`src/rtl/cpu_fetch_pkg.sv`:
```
// cpu_fetch_pkg
//   Shared definitions for the instruction fetch front end:
//   - fetch_state_e : fetch controller state encoding (IDLE, RUN, FAULT)
//   - RESET_PC_DEFAULT / ADDR_W_DEFAULT : default top-level parameter values
//   - fetch_entry_t : packed {pc, instr} entry carried by the fetch buffer
//   - is_word_aligned() : byte address has bits [1:0] == 0
package cpu_fetch_pkg;

   localparam logic [31:0] RESET_PC_DEFAULT = 32'h0000_0000;
   localparam int          ADDR_W_DEFAULT   = 12;

   typedef enum logic [1:0] {
      ST_IDLE  = 2'd0,
      ST_RUN   = 2'd1,
      ST_FAULT = 2'd2
   } fetch_state_e;

   typedef struct packed {
      logic [31:0] pc;
      logic [31:0] instr;
   } fetch_entry_t;

   function automatic logic is_word_aligned(input logic [31:0] addr);
      return (addr[1:0] == 2'b00);
   endfunction

endpackage

```
`src/rtl/fetch_buffer.sv`:
```
// fetch_buffer
//   DEPTH-entry synchronous FIFO of fetch_entry_t between the BRAM response
//   and decode. Flush has priority over push and pop in the same cycle.
//   The head output is forced to zero while empty so the downstream payload
//   is deterministic when nothing is valid.
// Ports:
//   clk, rst_n     clock, asynchronous active-low reset
//   flush_i        discard all entries
//   push_i         write push_data_i (ignored when full and not popping)
//   push_data_i    entry to write
//   pop_i          remove head (ignored when empty)
//   head_o         current head entry (zero when empty)
//   empty_o        no entries held
//   count_o        number of entries held, 0..DEPTH
module fetch_buffer
   import cpu_fetch_pkg::*;
#(
   parameter  int DEPTH = 2,
   localparam int CW    = $clog2(DEPTH + 1)
) (
   input  logic          clk,
   input  logic          rst_n,
   input  logic          flush_i,
   input  logic          push_i,
   input  fetch_entry_t  push_data_i,
   input  logic          pop_i,
   output fetch_entry_t  head_o,
   output logic          empty_o,
   output logic [CW-1:0] count_o
);

   localparam int PW = (DEPTH > 1) ? $clog2(DEPTH) : 1;

   fetch_entry_t    mem_q [DEPTH];
   logic [PW-1:0]   rd_q;
   logic [PW-1:0]   wr_q;
   logic [CW-1:0]   cnt_q;
   logic            full;
   logic            do_push;
   logic            do_pop;

   // Pointers wrap explicitly so DEPTH need not be a power of two.
   function automatic logic [PW-1:0] ptr_inc(input logic [PW-1:0] p);
      return (p == PW'(DEPTH - 1)) ? '0 : p + PW'(1);
   endfunction

   assign empty_o = (cnt_q == '0);
   assign full    = (cnt_q == CW'(DEPTH));
   assign do_pop  = pop_i & ~empty_o;
   assign do_push = push_i & (~full | do_pop);
   assign count_o = cnt_q;
   assign head_o  = empty_o ? '0 : mem_q[rd_q];

   always_ff @(posedge clk or negedge rst_n) begin
      if (!rst_n) begin
         rd_q  <= '0;
         wr_q  <= '0;
         cnt_q <= '0;
      end else if (flush_i) begin
         rd_q  <= '0;
         wr_q  <= '0;
         cnt_q <= '0;
      end else begin
         if (do_push) wr_q <= ptr_inc(wr_q);
         if (do_pop)  rd_q <= ptr_inc(rd_q);
         unique case ({do_push, do_pop})
            2'b10:   cnt_q <= cnt_q + CW'(1);
            2'b01:   cnt_q <= cnt_q - CW'(1);
            default: cnt_q <= cnt_q;
         endcase
      end
   end

   // Storage needs no reset: reads are gated by the count.
   always_ff @(posedge clk) begin
      if (do_push && !flush_i) mem_q[wr_q] <= push_data_i;
   end

endmodule

```
`src/rtl/instr_fetch_unit.sv`:
```
// instr_fetch_unit
//   CPU fetch front end. Owns the PC, drives the instruction BRAM word
//   address every cycle, absorbs the BRAM's one-cycle read latency and hands
//   {pc, instr} to decode over valid/ready. Handles redirects from execute,
//   run/stop from the control path and misaligned-target faults.
//
//   Optional build macro IFETCH_RANGE_CHECK_EN: when defined, a PC about to
//   issue with any bit set above the BRAM window ([31:ADDR_W+2]) is not
//   issued and raises the fault instead. When undefined, addresses simply
//   alias modulo the BRAM size.
//
// Ports:
//   clk, rst_n                 clock, asynchronous active-low reset
//   fetch_en                   run enable; 0 stops issuing new fetches
//   imem_addr      [ADDR_W]    BRAM word address (combinational)
//   imem_rdata     [32]        BRAM data for the previous cycle's address
//   redirect_valid/redirect_pc single-cycle redirect from execute
//   out_valid/out_ready        handshake to decode
//   out_pc/out_instr           byte PC and instruction at the buffer head
//   fault/fault_pc             sticky bad-target fault and offending address
//
// state  | meaning
// -------+-----------------------------------------------------------------
// IDLE   | stopped, no fetches issued; enters RUN when fetch_en=1
// RUN    | issuing one fetch per cycle while buffer space allows
// FAULT  | bad target seen; waits for reset or an aligned redirect
module instr_fetch_unit
   import cpu_fetch_pkg::*;
#(
   parameter logic [31:0] RESET_PC  = RESET_PC_DEFAULT,
   parameter int          ADDR_W    = ADDR_W_DEFAULT,
   parameter int          BUF_DEPTH = 2
) (
   input  logic              clk,
   input  logic              rst_n,
   input  logic              fetch_en,
   output logic [ADDR_W-1:0] imem_addr,
   input  logic [31:0]       imem_rdata,
   input  logic              redirect_valid,
   input  logic [31:0]       redirect_pc,
   output logic              out_valid,
   input  logic              out_ready,
   output logic [31:0]       out_pc,
   output logic [31:0]       out_instr,
   output logic              fault,
   output logic [31:0]       fault_pc
);

   localparam int CW = $clog2(BUF_DEPTH + 1);

   fetch_state_e  state_q, state_d;
   logic [31:0]   fetch_pc_q, fetch_pc_d;
   logic          inflight_q, inflight_d;
   logic [31:0]   inflight_pc_q, inflight_pc_d;
   logic          fault_q, fault_d;
   logic [31:0]   fault_pc_q, fault_pc_d;

   logic          redir_ok;
   logic          redir_bad;
   logic [31:0]   pres_pc;
   logic          run_ok;
   logic          space_ok;
   logic          range_bad;
   logic          issue;
   logic          pop;
   logic          push;
   logic [CW:0]   occ_next;
   logic [CW-1:0] buf_count;
   logic          buf_empty;
   fetch_entry_t  buf_head;
   fetch_entry_t  push_entry;

   assign redir_ok  = redirect_valid &  is_word_aligned(redirect_pc);
   assign redir_bad = redirect_valid & ~is_word_aligned(redirect_pc);

   // The redirect target bypasses the PC register so it is fetched the same
   // cycle the redirect arrives.
   assign pres_pc   = redirect_valid ? redirect_pc : fetch_pc_q;
   assign imem_addr = pres_pc[ADDR_W+1:2];

   assign out_valid = ~buf_empty;
   assign out_pc    = buf_head.pc;
   assign out_instr = buf_head.instr;
   assign pop       = out_valid & out_ready;

   // Issue needs RUN now, or an aligned redirect that lands in RUN.
   assign run_ok = fetch_en & (redir_ok | (~redirect_valid & (state_q == ST_RUN)));

   // Entries that will occupy the buffer once the in-flight word lands.
   // A redirect flushes everything, so the target always has room.
   assign occ_next = (CW+1)'(buf_count) + (CW+1)'(inflight_q) - (CW+1)'(pop);
   assign space_ok = redirect_valid | (occ_next < (CW+1)'(BUF_DEPTH));

`ifdef IFETCH_RANGE_CHECK_EN
   assign range_bad = run_ok & space_ok & (pres_pc[31:ADDR_W+2] != '0);
`else
   assign range_bad = 1'b0;
`endif

   assign issue = run_ok & space_ok & ~range_bad;

   // A redirect in the response cycle kills the stale in-flight word.
   assign push       = inflight_q & ~redirect_valid;
   assign push_entry = '{pc: inflight_pc_q, instr: imem_rdata};

   always_comb begin
      state_d    = state_q;
      fault_d    = fault_q;
      fault_pc_d = fault_pc_q;
      if (redir_bad) begin
         state_d    = ST_FAULT;
         fault_d    = 1'b1;
         fault_pc_d = redirect_pc;
      end else if (range_bad) begin
         state_d    = ST_FAULT;
         fault_d    = 1'b1;
         fault_pc_d = pres_pc;
      end else if (redir_ok) begin
         state_d = fetch_en ? ST_RUN : ST_IDLE;
      end else begin
         unique case (state_q)
            ST_IDLE:  if (fetch_en)  state_d = ST_RUN;
            ST_RUN:   if (!fetch_en) state_d = ST_IDLE;
            ST_FAULT: state_d = ST_FAULT;
            default:  state_d = ST_IDLE;
         endcase
      end
   end

   always_comb begin
      fetch_pc_d    = fetch_pc_q;
      inflight_d    = issue;
      inflight_pc_d = inflight_pc_q;
      if (issue) begin
         fetch_pc_d    = pres_pc + 32'd4;
         inflight_pc_d = pres_pc;
      end else if (redir_ok) begin
         // Keep the target even when not running, so a later enable starts there.
         fetch_pc_d = redirect_pc;
      end
   end

   always_ff @(posedge clk or negedge rst_n) begin
      if (!rst_n) begin
         state_q       <= ST_IDLE;
         fetch_pc_q    <= RESET_PC;
         inflight_q    <= 1'b0;
         inflight_pc_q <= '0;
         fault_q       <= 1'b0;
         fault_pc_q    <= '0;
      end else begin
         state_q       <= state_d;
         fetch_pc_q    <= fetch_pc_d;
         inflight_q    <= inflight_d;
         inflight_pc_q <= inflight_pc_d;
         fault_q       <= fault_d;
         fault_pc_q    <= fault_pc_d;
      end
   end

   assign fault    = fault_q;
   assign fault_pc = fault_pc_q;

   fetch_buffer #(
      .DEPTH (BUF_DEPTH)
   ) u_buf (
      .clk         (clk),
      .rst_n       (rst_n),
      .flush_i     (redirect_valid),
      .push_i      (push),
      .push_data_i (push_entry),
      .pop_i       (pop),
      .head_o      (buf_head),
      .empty_o     (buf_empty),
      .count_o     (buf_count)
   );

endmodule

```
`config.mk`:
```
export PLATFORM = ihp-sg13g2
export DESIGN_NAME = instr_fetch_unit
export DESIGN_NICKNAME = d
export VERILOG_FILES = /design/src/rtl/cpu_fetch_pkg.sv /design/src/rtl/fetch_buffer.sv /design/src/rtl/instr_fetch_unit.sv
export SDC_FILE = /design/constraint.sdc
export NUM_CORES = 1
export LEC_CHECK = 0
export BUFFER_PORTS_ARGS = -buffer_cell sg13g2_buf_4
export CAP_MARGIN = 20
export CORE_MARGIN = 20
export CORE_UTILIZATION = 61
export CTS_CLUSTER_DIAMETER = 30
export DETAILED_ROUTE_END_ITERATION = 7
export PLACE_DENSITY = 0.87
export SYNTH_ARGS = -nofsm -noshare
export SYNTH_HDL_FRONTEND = slang
export SYNTH_SLANG_ARGS = --single-unit
```
`constraint.sdc`:
```
create_clock -name clk -period 2.6 [get_ports clk]
set_input_delay 0.26 -clock clk [delete_from_list [all_inputs] [get_ports clk]]
set_output_delay 0.26 -clock clk [all_outputs]
set_load 0.01 [all_outputs]
```
Word level (Yosys, flattened, before mapping)
Memory sizes are Yosys's and may differ from the RTL's.
Cells that the tools add are included.
{"block": "totals", "reg_bits": 104, "ramBits": 128, "inputBits": 69, "output_inout_bits": 110, "elab_cells": 73, "mem_count": 1}
{"memory": "u_buf.mem_q", "words": 2, "width": 64, "read_ports": 1, "rd_ports_with_merged_regs": 0, "wr": 1, "line_no": "fetch_buffer.sv:34", "rtl": "fetch_entry_t mem_q [DEPTH];"}
{"block": "classes", "addsub": 7, "magnitude_cmp": 1, "eq_ne": 7, "n_mux": 22, "n_bitwise": 16, "reduce_logical": 10}
{"operator": "two-way mux 32 bit", "n": 4}
{"operator": "two-way mux 64 bit", "n": 1}
{"operator": "adder 32 x 3 -> 32 bit, second input constant", "n": 1}
{"operator": "two-way mux 1 bit", "n": 10}
{"operator": "two-way mux 2 bit", "n": 5}
{"operator": "bitwise AND 1 bit", "n": 9}
{"operator": "inequality test 4 bit, second input constant", "n": 2}
{"operator": "equality test 2 bit, second input constant", "n": 3}
{"operator": "zero test 2 bit", "n": 3}
{"operator": "case mux 2 bit (3 select lines)", "n": 1}
{"operator": "nonzero test 2 bit", "n": 3}
{"operator": "equality test 2 x 1 -> 1 bit, second input constant", "n": 2}
{"operator": "NOT 1 bit", "n": 4}
{"operator": "case mux 2 bit (2 select lines)", "n": 1}
{"operator": "adder 2 x 1 -> 3 bit", "n": 1}
{"operator": "< comparator 3 x 2 -> 1 bit, second input constant", "n": 1}
{"operator": "OR 1 bit", "n": 3}
{"operator": "nonzero test 3 bit", "n": 1}
{"operator": "subtractor 3 x 1 -> 3 bit", "n": 1}
{"operator": "adder 1 bit, second input constant", "n": 2}
{"operator": "adder 2 x 1 -> 2 bit, second input constant", "n": 1}
{"operator": "AND reduction 2 bit", "n": 1}
{"operator": "subtractor 2 x 1 -> 2 bit, second input constant", "n": 1}
{"operator": "logical AND 1 bit", "n": 1}
{"operator": "zero test 1 bit", "n": 1}

Longest topological paths before layout
Gate-level depths: netlist of the first run.
{"block": "depth", "word_depth": 9, "mapped_depth": 11, "mapped_depth_nobuf": 8}

Modules after synthesis
From an unflattened synthesis of the first run, not the netlist that was laid out.
{"block": "hier_totals", "cells_unflattened": 1112, "hier_area_um2": 21562.0}
{"mod": "fetch_buffer", "n_inst": 1, "cells_per_inst": 515, "area_each_um2": 11285.6, "seq_area_each_um2": 6466.5}
{"mod": "instr_fetch_unit", "n_inst": 1, "cells_per_inst": 597, "area_each_um2": 10276.4, "seq_area_each_um2": 4898.9}

Least setup slack after synthesis of the first run
Ideal clock, no wire load.
{"block": "synth_timing", "path_type": "input -> register", "startpoint": "in redirect_valid", "endpoint": "reg fetch_pc_q[31]", "setup_ns": 0.121, "arrival_time_ns": 1.347, "slack_ns": 1.133, "path_stages": 10, "path_cell_list": "buf_16 -> mux2_2 -> buf_8 -> and2_1 -> buf_4 -> nand4_1 -> buf_4 -> nor4_2 -> mux2_1 -> nor2_1"}
{"block": "synth_via", "elab_cells_between_ends": 11, "cone_classes": "1 x add/sub; 2 x mux; 7 x bitwise; 1 x reduce/logical"}
{"item": "start, declared", "line_no": "instr_fetch_unit.sv:39", "rtl": "input logic redirect_valid,"}
{"item": "two-way mux 32 bit", "line_no": "instr_fetch_unit.sv:78", "rtl": "assign pres_pc = redirect_valid ? redirect_pc : fetch_pc_q;"}
{"item": "named net pres_pc[5]", "line_no": "instr_fetch_unit.sv:60", "rtl": "logic [31:0] pres_pc;"}
{"item": "adder 32 x 3 -> 32 bit", "line_no": "instr_fetch_unit.sv:135", "rtl": "fetch_pc_d = pres_pc + 32'd4;"}
{"item": "two-way mux 32 bit", "line_no": "instr_fetch_unit.sv:134", "rtl": "if (issue) begin"}
{"item": "end signal, assigned", "line_no": "instr_fetch_unit.sv:153", "rtl": "fetch_pc_q <= fetch_pc_d;"}
{"item": "end, declared", "line_no": "instr_fetch_unit.sv:52", "rtl": "logic [31:0] fetch_pc_q, fetch_pc_d;"}
The timed path passes the listed nets, and every way through them passes these cells.
A chain may end at the register's enable or synchronous reset.

Final worst setup path of the first run
{"block": "layout_timing", "startpoint": "reg u_buf.rd_q", "endpoint": "out out_instr[30]"}
{"block": "layout_via", "elab_chain_len": 2}
{"item": "start, declared", "line_no": "fetch_buffer.sv:35", "rtl": "logic [PW-1:0] rd_q;"}
{"item": "start signal, assigned", "line_no": "fetch_buffer.sv:65", "rtl": "if (do_pop) rd_q <= ptr_inc(rd_q);"}
{"item": "memory (2 x 64 bit)"}
{"item": "two-way mux 64 bit", "line_no": "fetch_buffer.sv:52", "rtl": "assign head_o = empty_o ? '0 : mem_q[rd_q];"}
{"item": "end, declared", "line_no": "instr_fetch_unit.sv:44", "rtl": "output logic [31:0] out_instr,"}
No other way between the ends.

==> PnR_summary.wiki, run 1 <==
{| class="wikitable"
! Metric !! Value
|-
| Outcome || finished, final reports clean
|-
| Clock tree from TritonCTS || done
|-
| Relative slew slack || 0.787
|-
| Post-route insts no fill || 1474
|-
| GR Overflow Total || 0
|-
| Worst min-delay path endpoint || state_q[0]
|-
| Clock transition at the register clock pins on the worst setup and hold paths after CTS || 0.02 ns
|-
| Antenna Diode Count || 0
|-
| Number of max-cap violations || 0
|-
| Setup Fix Bufs, Post-CTS || 0
|-
| Arrival time at the worst endpoint || 1.66 ns
|-
| Buffers plus inverters on the worst setup path || 5
|-
| Layout-stage area growth over the synthesis result || 33.8%
|-
| Most frequent standard cell in the layout excluding fill and tap cells || sg13g2_dfrbpq_1
|-
| Area of all sequential standard cells || 11400 sq um
|-
| Amount of wire on Metal3 after detailed routing || 19000 microns
|-
| Fillcell total || 1061
|-
| Setup slack on the worst flop-to-flop path || 0.74 ns
|-
| Setup_tns || 0 ns
|-
| Startpoint-to-endpoint class of the critical path || register to primary output
|-
| Ratio of total power to cell area || 477 nW/um^2
|-
| Antenna violations before repair || 0
|-
| Worst clock skew || 0.0147 ns
|-
| Wire length of the first global-routing pass || 69900 microns
|-
| DRT iter0 DRCs || 517
|-
| Number of max-fanout violations in the final report || 0
|-
| Endpoint of the lowest-slack register-to-register path || inflight_pc_q[20]
|-
| Count of clock tree sinks || 232
|-
| Core utilization of the finished layout || 0.830
|-
| Share of cells above drive strength 1 || 0.206
|-
| Crit path launch type || register
|-
| WL final || 45300 microns
|-
| Detailed placement HPWL || 31100 microns
|-
| Unrepaired setup endpoints after global routing || false
|-
| Cell Count Post-Placement || 1365
|-
| Number of input and output port buffers inserted || 178
|-
| Measured slew at the worst slew-check pin || 0.534 ns
|-
| Clock insertion delay at the later pin of the skew report || 0.33 ns
|-
| Die Y-Extent || 224 microns
|-
| Synthesis Warnings || 1
|-
| Antenna viol nets, final || 0
|-
| Rows || 48
|-
| Via count of the first global-routing pass || 9370
|-
| Largest vdd supply drop || 10900 uV
|-
| Final instance area || 27700 sq um
|-
| Cell family contributing the most delay on the critical path || buffers and inverters
|-
| Total number of H-tree levels || 3
|-
| Flops & latches, synth || 232
|-
| Hold Crit Start || fetch_en
|-
| Clock Root Buffer || sg13g2_buf_8
|-
| I/O pin count || 179
|-
| Maximum number of pins on one net before global-route repair || 9
|-
| Hold Violations, Final || 0
|-
| Post-synthesis instance total || 1039
|-
| Sequential-to-total area share from yosys stat || 0.549
|-
| Worst-path fanout max || 8
|-
| Type of element capturing the critical path || primary output
|-
| Ratio of routed vias to standard cells || 6.09
|-
| Starting utilization of the core area || 0.620
|-
| Required time of the critical path || 2.34 ns
|-
| Most frequent cells in the layout || sg13g2_dfrbpq_1, sg13g2_mux2_1, sg13g2_buf_4
|-
| DRC viols || 0
|-
| All-layer global routing usage || 0.119
|-
| Die area || 50300 sq um
|-
| Inserted Clock Buffers || 65
|-
| Leak pwr || 636 nW
|-
| Total standard cell area after synthesis || 20700 sq um
|-
| Final critical path time including I/O delays and setup || 1.92 ns
|-
| Achievable Freq || 521 MHz
|-
| Final number of max-transition violations || 0
|-
| DR vias || 8973
|-
| RePlAce Congestion || 0.576
|-
| Number of cells upsized or downsized after cts || 0
|-
| Cell at the slowest stage of the critical path || sg13g2_dfrbpq_1
|-
| Crit-path cells || buf_1 > buf_1 > buf_1 > buf_1 > nand2_1 > a21oi_1 > buf_4
|-
| CTS max path bufs || 3
|-
| Die span in x || 224 microns
|-
| Stage delay of the slowest cell on the critical path || 0.29 ns
|-
| Tap cell count || 0
|-
| Path class of the lowest-slack min-delay path || primary input to register
|-
| Drt pass-1 iters || 4
|-
| Distinct cells, synth || 33
|-
| Number of nets in the layout || 1501
|-
| FF-to-FF Start || inflight_q
|-
| Number of failing setup endpoints in the final timing report || 0
|-
| Number of hold-repair buffers added at the cts stage || 0
|-
| Multi-input combinational cell area || 8340 sq um
|-
| Top cell by count, worst path || sg13g2_buf_1
|-
| Top Metal Used || Metal5
|-
| DR WL/cell || 30.7 microns
|-
| DR WL Metal4 || 1760 microns
|-
| Timing startpoint of the critical path || u_buf.rd_q
|-
| Placeable core region || 33400 sq um
|-
| Cell count of the worst hold path || 3
|-
| Cell area reported after detailed placement || 24200 sq um
|-
| Final critical-path share of the clock period || 0.738
|-
| Total routed wire length on the Metal2 layer || 24500 microns
|-
| Number of cells on the worst reg-to-reg path || 8
|-
| Avg Synthesized Cell Area || 19.9 sq um
|}
-- cells by family (layout without fill, tap and decap cells) --
family | Yosys count | after routing | share of synthesized area
XOR/XNOR | 24 | 24 | 0.0168
AO/OA/AOI/OAI | 155 | 155 | 0.0700
AND/OR/NAND/NOR | 292 | 292 | 0.121
multiplexers | 223 | 223 | 0.196
flip-flops | 232 | 232 | 0.549
other | 1 | 128 | 0.000351
buffers and inverters | 112 | 420 | 0.0473
-- power breakdown --
part,total (W),switching [W],internal [W]
Sequential,0.00629,0.000388,0.00591
Clock,0.00561,0.00155,0.00406
Combinational,0.00131,0.000579,0.000735
-- flip-flops by register name, summed over array words and instances, names as in the netlist --
signal	flops
fault	1
fault_pc	32
fetch_pc_q	32
inflight_pc_q	32
inflight_q	1
state_q	2
u_buf.count_o	2
u_buf.mem_q	128
u_buf.rd_q	1
u_buf.wr_q	1
-- metrics by stage --
step | total power, W | worst slack, ns | hold slack, ns
after global routing | 0.0136 | 0.510 | 0.0708
final | 0.0132 | 0.682 | 0.0923
after CTS | 0.0132 | 0.650 | 0.0727
after detailed placement | 0.00754 | 0.629 | 0.266
after global placement | 0.00745 | 0.687 | 0.265
after floorplan | 0.00702 | 1.13 | 0.255
-- worst max path at each step --
stage | to | depth (start not counted)
2_1_floorplan | fetch_pc_q[31] | 10
3_3_place_gp | fetch_pc_q[31] | 11
3_5_place_dp | fetch_pc_q[31] | 10
4_1_cts | out_instr[30] | 7
5_1_grt | out_instr[31] | 7
6_report | out_instr[30] | 7
-- synth_stat cells (all sizes together) --
| cell | instances | area, sq um |
|---|---|---|
| nand2b | 72 | 653 |
| a21o | 7 | 88.9 |
| and2 | 19 | 172 |
| inv | 20 | 109 |
| mux2 | 223 | 4050 |
| nand3b | 4 | 50.8 |
| nand4 | 7 | 76.2 |
| nand2 | 120 | 875 |
| a221oi | 2 | 29.0 |
| buf | 92 | 869 |
| or4 | 1 | 14.5 |
| nor4 | 9 | 142 |
| nand3 | 13 | 118 |
| nor3 | 9 | 88.9 |
| nor2 | 32 | 232 |
| a22oi | 4 | 43.4 |
| dfrbpq | 232 | 11400 |
| and4 | 2 | 29.0 |
| nor2b | 1 | 9.07 |
| xor2 | 5 | 72.6 |
| o21ai | 41 | 372 |
| a21oi | 101 | 916 |
| xnor2 | 19 | 276 |
| and3 | 3 | 38.1 |
| tiehi | 1 | 7.26 |
-- per-layer routing --
layer / global-route usage / vias up
Metal5: 0 / -
Metal4: 0.00174 / 2
Metal3: 0.174 / 283
Metal2: 0.316 / 4241
Metal1: - / 4447
-- tightest hold or removal path: cells and delay by family --
family / cells / cell delay [ns]
AOI/OAI and AO/OA: 1 / 0.04
buffers and inverters: 2 / 0.09
-- area by class of cell --
type,count,area share
sequential,232,0.410
tie,128,0.0335
inverter,20,0.00393
clock buffer,83,0.119
multi-input combinational,694,0.301
timing repair buffer,291,0.124
clock inverter,26,0.00780
Note: power is estimated with default switching activity, not from simulation.
==> run 2, diff against run 1 <==
- CORE_UTILIZATION: 61 -> 52
- PLACE_DENSITY: 0.87 -> 0.79
- clock period: 2.6 -> 1.7 ns (I/O delays scaled with it)
==> PnR_summary.wiki, run 2 (same netlist as run 1, synthesis figures left out) <==
{| class="wikitable"
! Metric !! Value
|-
| Violations in the final reports || fanout limit
|-
| Area of all sequential standard cells || 11400 sq um
|-
| DR vias || 8810
|-
| Layout-stage area growth over the synthesis result || 44.1%
|-
| Arrival time at the worst endpoint || 1.82 ns
|-
| Total number of H-tree levels || 4
|-
| Total power of the final layout || 0.0217 W
|-
| Final critical path time including I/O delays and setup || 1.56 ns
|-
| Most frequent cells in the layout || sg13g2_dfrbpq_1, sg13g2_mux2_1, sg13g2_buf_4
|-
| Hold Violations, Final || 0
|-
| Most frequent standard cell in the layout excluding fill and tap cells || sg13g2_dfrbpq_1
|-
| Final instance area || 29800 sq um
|-
| Antenna Diode Count || 0
|-
| All-layer global routing usage || 0.100
|-
| Placeable core region || 39200 sq um
|-
| Path class of the lowest-slack min-delay path || primary input to register
|-
| Register with the most flip-flops || u_buf.mem_q
|-
| Tap cell count || 0
|-
| Die Y-Extent || 239 microns
|-
| Inserted Clock Buffers || 75
|-
| Global-route Metal4 utilization || 0.000756
|-
| CTS max path bufs || 3
|-
| Number of failing setup endpoints in the final timing report || 0
|-
| DRT iter0 DRCs || 397
|-
| Startpoint-to-endpoint class of the critical path || primary input to register
|-
| Worst clock skew || 0.00765 ns
|-
| Clock tree from TritonCTS || done
|-
| Drt pass-1 iters || 4
|-
| Crit-path cells || dlygate4sd3_1 > buf_4 > nor2_1 > nand2_2 > a21oi_1 > nand2_1 > inv_1 > buf_8 > buf_1 > buf_8 > buf_1 > nor2_1 > a21oi_1
|-
| Relative slew slack || 0.717
|-
| Count of clock tree sinks || 232
|-
| Type of element capturing the critical path || register
|-
| Final critical-path share of the clock period || 0.919
|-
| Multi-input combinational cell area || 8350 sq um
|-
| Number of nets in the layout || 1608
|-
| Number of max-cap violations || 0
|-
| Detailed placement HPWL || 31000 microns
|-
| Via count of the first global-routing pass || 9451
|-
| Worst-path fanout max || 8
|-
| Setup slack of the critical path after layout || 0.137 ns
|-
| Share of cells above drive strength 1 || 0.213
|-
| Ratio of total power to cell area || 729 nW/um^2
|-
| Cell area reported after detailed placement || 24600 sq um
|-
| Buffers plus inverters on the worst setup path || 7
|-
| WL final || 43200 microns
|-
| DRC viols || 0
|-
| Metal2 demand-to-capacity share in global routing || 0.252
|-
| Outcome || finished with violations
|-
| DR WL/cell || 27.3 microns
|-
| Cell at the slowest stage of the critical path || sg13g2_dlygate4sd3_1
|-
| Rows || 52
|-
| GR Overflow Total || 0
|-
| Timing startpoint of the critical path || redirect_pc[1]
|-
| Die span in x || 239 microns
|-
| Starting utilization of the core area || 0.529
|-
| FF-to-FF Start || inflight_q
|-
| Maximum number of pins on one net before global-route repair || 17
|-
| Pre-CTS setup slack || -0.0502 ns
|-
| Number of input and output port buffers inserted || 178
|-
| Final number of max-transition violations || 0
|-
| Measured slew at the worst slew-check pin || 0.709 ns
|-
| Number of max-fanout violations in the final report || 1
|-
| Ratio of routed vias to standard cells || 5.57
|-
| Required time of the critical path || 1.95 ns
|-
| Number of flip-flops in the largest register || 128
|-
| Global Route Metal3 Usage || 0.157
|-
| Setup Fix Bufs, Post-CTS || 0
|-
| Die area || 57400 sq um
|-
| Busiest layer in global routing || Metal2
|-
| I/O pin count || 179
|-
| Clock Root Buffer || sg13g2_buf_8
|-
| Largest vdd supply drop || 9860 uV
|-
| Antenna violations before repair || 0
|-
| Achievable Freq || 640 MHz
|-
| Unrepaired setup endpoints after global routing || true
|-
| Antenna viol nets, final || 0
|-
| Hold Crit Start || redirect_pc[16]
|-
| Stage delay of the slowest cell on the critical path || 0.38 ns
|-
| Fillcell total || 1491
|-
| RePlAce Congestion || 0.538
|-
| Clock transition at the register clock pins on the worst setup and hold paths after CTS || 0.02 ns
|-
| Leak pwr || 893 nW
|-
| Cell family contributing the most delay on the critical path || buffers and inverters
|-
| Clock insertion delay at the later pin of the skew report || 0.38 ns
|-
| Wire length of the first global-routing pass || 67400 microns
|-
| Crit path launch type || primary input
|}
==> run 2: changes by cell type in the layout (fill, tap and decap cells not counted), sizes merged <==
cell         change
buf             +43
dlygate4sd3     +64
==> run 2: worst paths after layout <==
path | to | slack, ns | cells after the start
min in group asynchronous | fault_pc[29] | 0.38 | 2
min | fault_pc[16] | 0.02 | 3
min reg2reg | fetch_pc_q[0] | 0.27 | 1
max in group asynchronous | inflight_pc_q[3] | 0.79 | 4
max | fetch_pc_q[6] | 0.14 | 13
max reg2reg | fetch_pc_q[6] | 0.21 | 11
==> run 2: where the power goes <==
| part | switching (W) | internal (W) | total (W) |
|---|---|---|---|
| clock network | 0.00251 | 0.00756 | 0.0101 |
| logic | 0.000863 | 0.00123 | 0.00209 |
| registers | 0.000537 | 0.00904 | 0.00958 |
| total | 0.00392 | 0.0178 | 0.0217 |
==> run 2: cell type report <==
cell class,count,area share
clock buffers,93,0.134
multi-input cells,694,0.280
flip-flops and latches,232,0.381
tie cells,128,0.0312
clock inverters,26,0.00590
repair buffers,388,0.164
inverters,20,0.00365
==> run 2: what timing repair did <==
action | 4_1_cts | 5_1_grt
hold buffers | 64 | 0
gates resized for setup | 0 | 7
endpoints found under the hold margin | 99 | 0
setup endpoints to repair | 0 | 23
==> run 2: through the flow <==
stage                     utilization  setup TNS [ns]  hold slack, ns  instances
after floorplan                     -               0           0.255       1166
after global placement          0.628               0           0.265       1397
after detailed placement        0.628          -0.473           0.265       1398
after CTS                       0.761               0          0.0121       1581
after global routing            0.761        -0.00136          0.0120       1581
final                           0.761               0          0.0249       1581
==> run 2: tightest hold or removal path, stage by stage <==
cell	delay [ns]
sg13g2_buf_4	0.07
sg13g2_inv_1	0.05
sg13g2_o21ai_1	0.07
==> run 2: layer usage <==
layer | wire (microns) | share of wire | up-vias
Metal4 | 824 | 0.019 | 0
Metal5 | 0 | 0 | -
Metal1 | - | - | 4666
Metal3 | 19000 | 0.44 | 160
Metal2 | 23400 | 0.54 | 3984
==> run 3, diff against run 2 <==
- CORE_UTILIZATION: 52 -> 48
- PLACE_DENSITY: 0.79 -> 0.73
==> PnR_summary.wiki, run 3 (same netlist as run 1, synthesis figures left out) <==
{| class="wikitable"
! Metric !! Value
|-
| Outcome || finished with violations
|-
| Violations in the final reports || fanout limit
|-
| Fin Hold WS || 0.0312 ns
|-
| Setup_tns || 0 ns
|-
| Unrepaired setup endpoints after global routing || false
|-
| Wire length of the first global-routing pass || 63800 microns
|-
| Largest vdd supply drop || 11900 uV
|-
| Count of clock tree sinks || 232
|-
| Most frequent standard cell in the layout excluding fill and tap cells || sg13g2_dfrbpq_1
|-
| Cell at the slowest stage of the critical path || sg13g2_dfrbpq_2
|-
| Clock Root Buffer || sg13g2_buf_8
|-
| Antenna violations before repair || 0
|-
| Final critical path time including I/O delays and setup || 1.53 ns
|-
| GR Overflow Total || 0
|-
| Leak pwr || 1100 nW
|-
| Final critical-path share of the clock period || 0.897
|-
| Number of flip-flops in the largest register || 128
|-
| DRC viols || 0
|-
| I/O pin count || 179
|-
| DR WL/cell || 26.2 microns
|-
| Clock tree from TritonCTS || done
|-
| Hold Violations, Final || 0
|-
| Die area || 61300 sq um
|-
| Relative slew slack || 0.750
|-
| Most frequent cells in the layout || sg13g2_dfrbpq_1, sg13g2_mux2_1, sg13g2_buf_4
|-
| Top cell by count, worst path || sg13g2_buf_1
|-
| FF-to-FF Start || fetch_pc_q[4]
|-
| Inserted Clock Buffers || 80
|-
| Total routed wire length on the Metal2 layer || 21900 microns
|-
| Final number of max-transition violations || 0
|-
| Number of max-fanout violations in the final report || 1
|-
| Cell Count Post-Placement || 1393
|-
| Starting utilization of the core area || 0.489
|-
| Amount of wire on Metal3 after detailed routing || 18500 microns
|-
| Ratio of total power to cell area || 722 nW/um^2
|-
| Number of failing setup endpoints in the final timing report || 0
|-
| All-layer global routing usage || 0.0887
|-
| Die Y-Extent || 248 microns
|-
| Fillcell total || 1716
|-
| Worst clock skew || 0.00522 ns
|-
| Total number of H-tree levels || 4
|-
| Tap cell count || 0
|-
| Number of max-cap violations || 0
|-
| Achievable Freq || 656 MHz
|-
| Antenna viol nets, final || 0
|-
| Crit-path cells || buf_8 > buf_1 > buf_1 > nand2_1 > a21oi_1 > buf_4
|-
| Stage delay of the slowest cell on the critical path || 0.24 ns
|-
| Ratio of routed vias to standard cells || 5.52
|-
| DRT iter0 DRCs || 418
|-
| Detailed placement HPWL || 30600 microns
|-
| DR vias || 8718
|-
| Antenna Diode Count || 0
|-
| Crit path launch type || register
|-
| Clock transition at the register clock pins on the worst setup and hold paths after CTS || 0.02 ns
|-
| Buffers plus inverters on the worst setup path || 4
|-
| Rows || 54
|-
| Layout-stage area growth over the synthesis result || 43.7%
|-
| Drt pass-1 iters || 4
|-
| Arrival time at the worst endpoint || 1.36 ns
|-
| Cell family contributing the most delay on the critical path || buffers and inverters
|-
| CTS max path bufs || 3
|-
| Via count of the first global-routing pass || 9288
|-
| Maximum number of pins on one net before global-route repair || 17
|-
| Setup Fix Bufs, Post-CTS || 0
|-
| Required time of the critical path || 1.53 ns
|-
| Clock insertion delay at the later pin of the skew report || 0.38 ns
|-
| Register with the most flip-flops || u_buf.mem_q
|-
| Startpoint-to-endpoint class of the critical path || register to primary output
|-
| RePlAce Congestion || 0.526
|-
| Path class of the lowest-slack min-delay path || primary input to register
|-
| Number of input and output port buffers inserted || 178
|-
| Type of element capturing the critical path || primary output
|-
| Share of cells above drive strength 1 || 0.208
|-
| Die span in x || 248 microns
|-
| Number of nets in the layout || 1609
|-
| Timing startpoint of the critical path || u_buf.rd_q
|-
| Post-route insts no fill || 1580
|-
| Hold Crit Start || redirect_pc[16]
|-
| Core utilization of the finished layout || 0.703
|-
| DR WL Metal4 || 821 microns
|-
| Worst-path fanout max || 8
|-
| Placeable core region || 42300 sq um
|-
| Measured slew at the worst slew-check pin || 0.626 ns
|-
| WL final || 41300 microns
|}
run 3: cell types whose count changed in the layout (fill, tap and decap cells not counted), moves of 2 or more:
cell / previous run / this run
sg13g2_buf_16: 83 / 81
sg13g2_buf_2: 30 / 18
sg13g2_buf_8: 16 / 18
sg13g2_inv_2: 13 / 16
sg13g2_buf_1: 104 / 109
sg13g2_inv_4: 2 / 4
run 3: per-stage QoR:
step | total power (W) | setup WS, ns | area [sq um]
after global placement | 0.0114 | 0.0961 | 24600
after floorplan | 0.0107 | 0.323 | 21600
after CTS | 0.0215 | 0.0434 | 29700
after global routing | 0.0221 | 0.0346 | 29700
after detailed placement | 0.0115 | 0.0411 | 24600
final | 0.0215 | 0.175 | 29700
run 3: path summary, 6_finish.rpt:
check / cells after the start / slack [ns] / endpoint
max: 6 / 0.17 / out_instr[13]
min: 3 / 0.03 / fault_pc[16]
max reg2reg: 7 / 0.22 / fetch_pc_q[31]
min in group asynchronous: 2 / 0.39 / fault_pc[17]
max in group asynchronous: 4 / 0.77 / inflight_pc_q[8]
min reg2reg: 1 / 0.27 / state_q[1]
run 3: power by group:
group	total (W)	switching, W	internal [W]
clock network	0.00987	0.00251	0.00737
logic	0.00205	0.000821	0.00123
registers	0.00955	0.000506	0.00904
total	0.0215	0.00383	0.0176
run 3: repair_timing:
action	CTS	global route
hold endpoints to repair	98	0
endpoints found under the setup margin	0	20
hold buffers	65	0
resized for setup	0	5
run 3: worst min-delay path, cell delays in order:
cell and delay [ns]:
sg13g2_buf_4 0.07, sg13g2_inv_1 0.05, sg13g2_o21ai_1 0.08
run 3: layout make-up:
cell class / instances / area [sq um] / area share
timing repair buffer: 384 / 4880 / 0.164
tie: 128 / 929 / 0.0312
clock inverter: 32 / 225 / 0.00756
inverter: 20 / 109 / 0.00366
clock buffer: 90 / 3890 / 0.131
sequential: 232 / 11400 / 0.382
multi-input combinational: 694 / 8340 / 0.281
run 3: metal layers:
metal,vias to the layer above,track usage,part of all wire
Metal1,4662,-,-
Metal2,3919,0.218,0.53
Metal3,135,0.144,0.45
Metal4,2,0,0.020
Metal5,-,0,0.00070
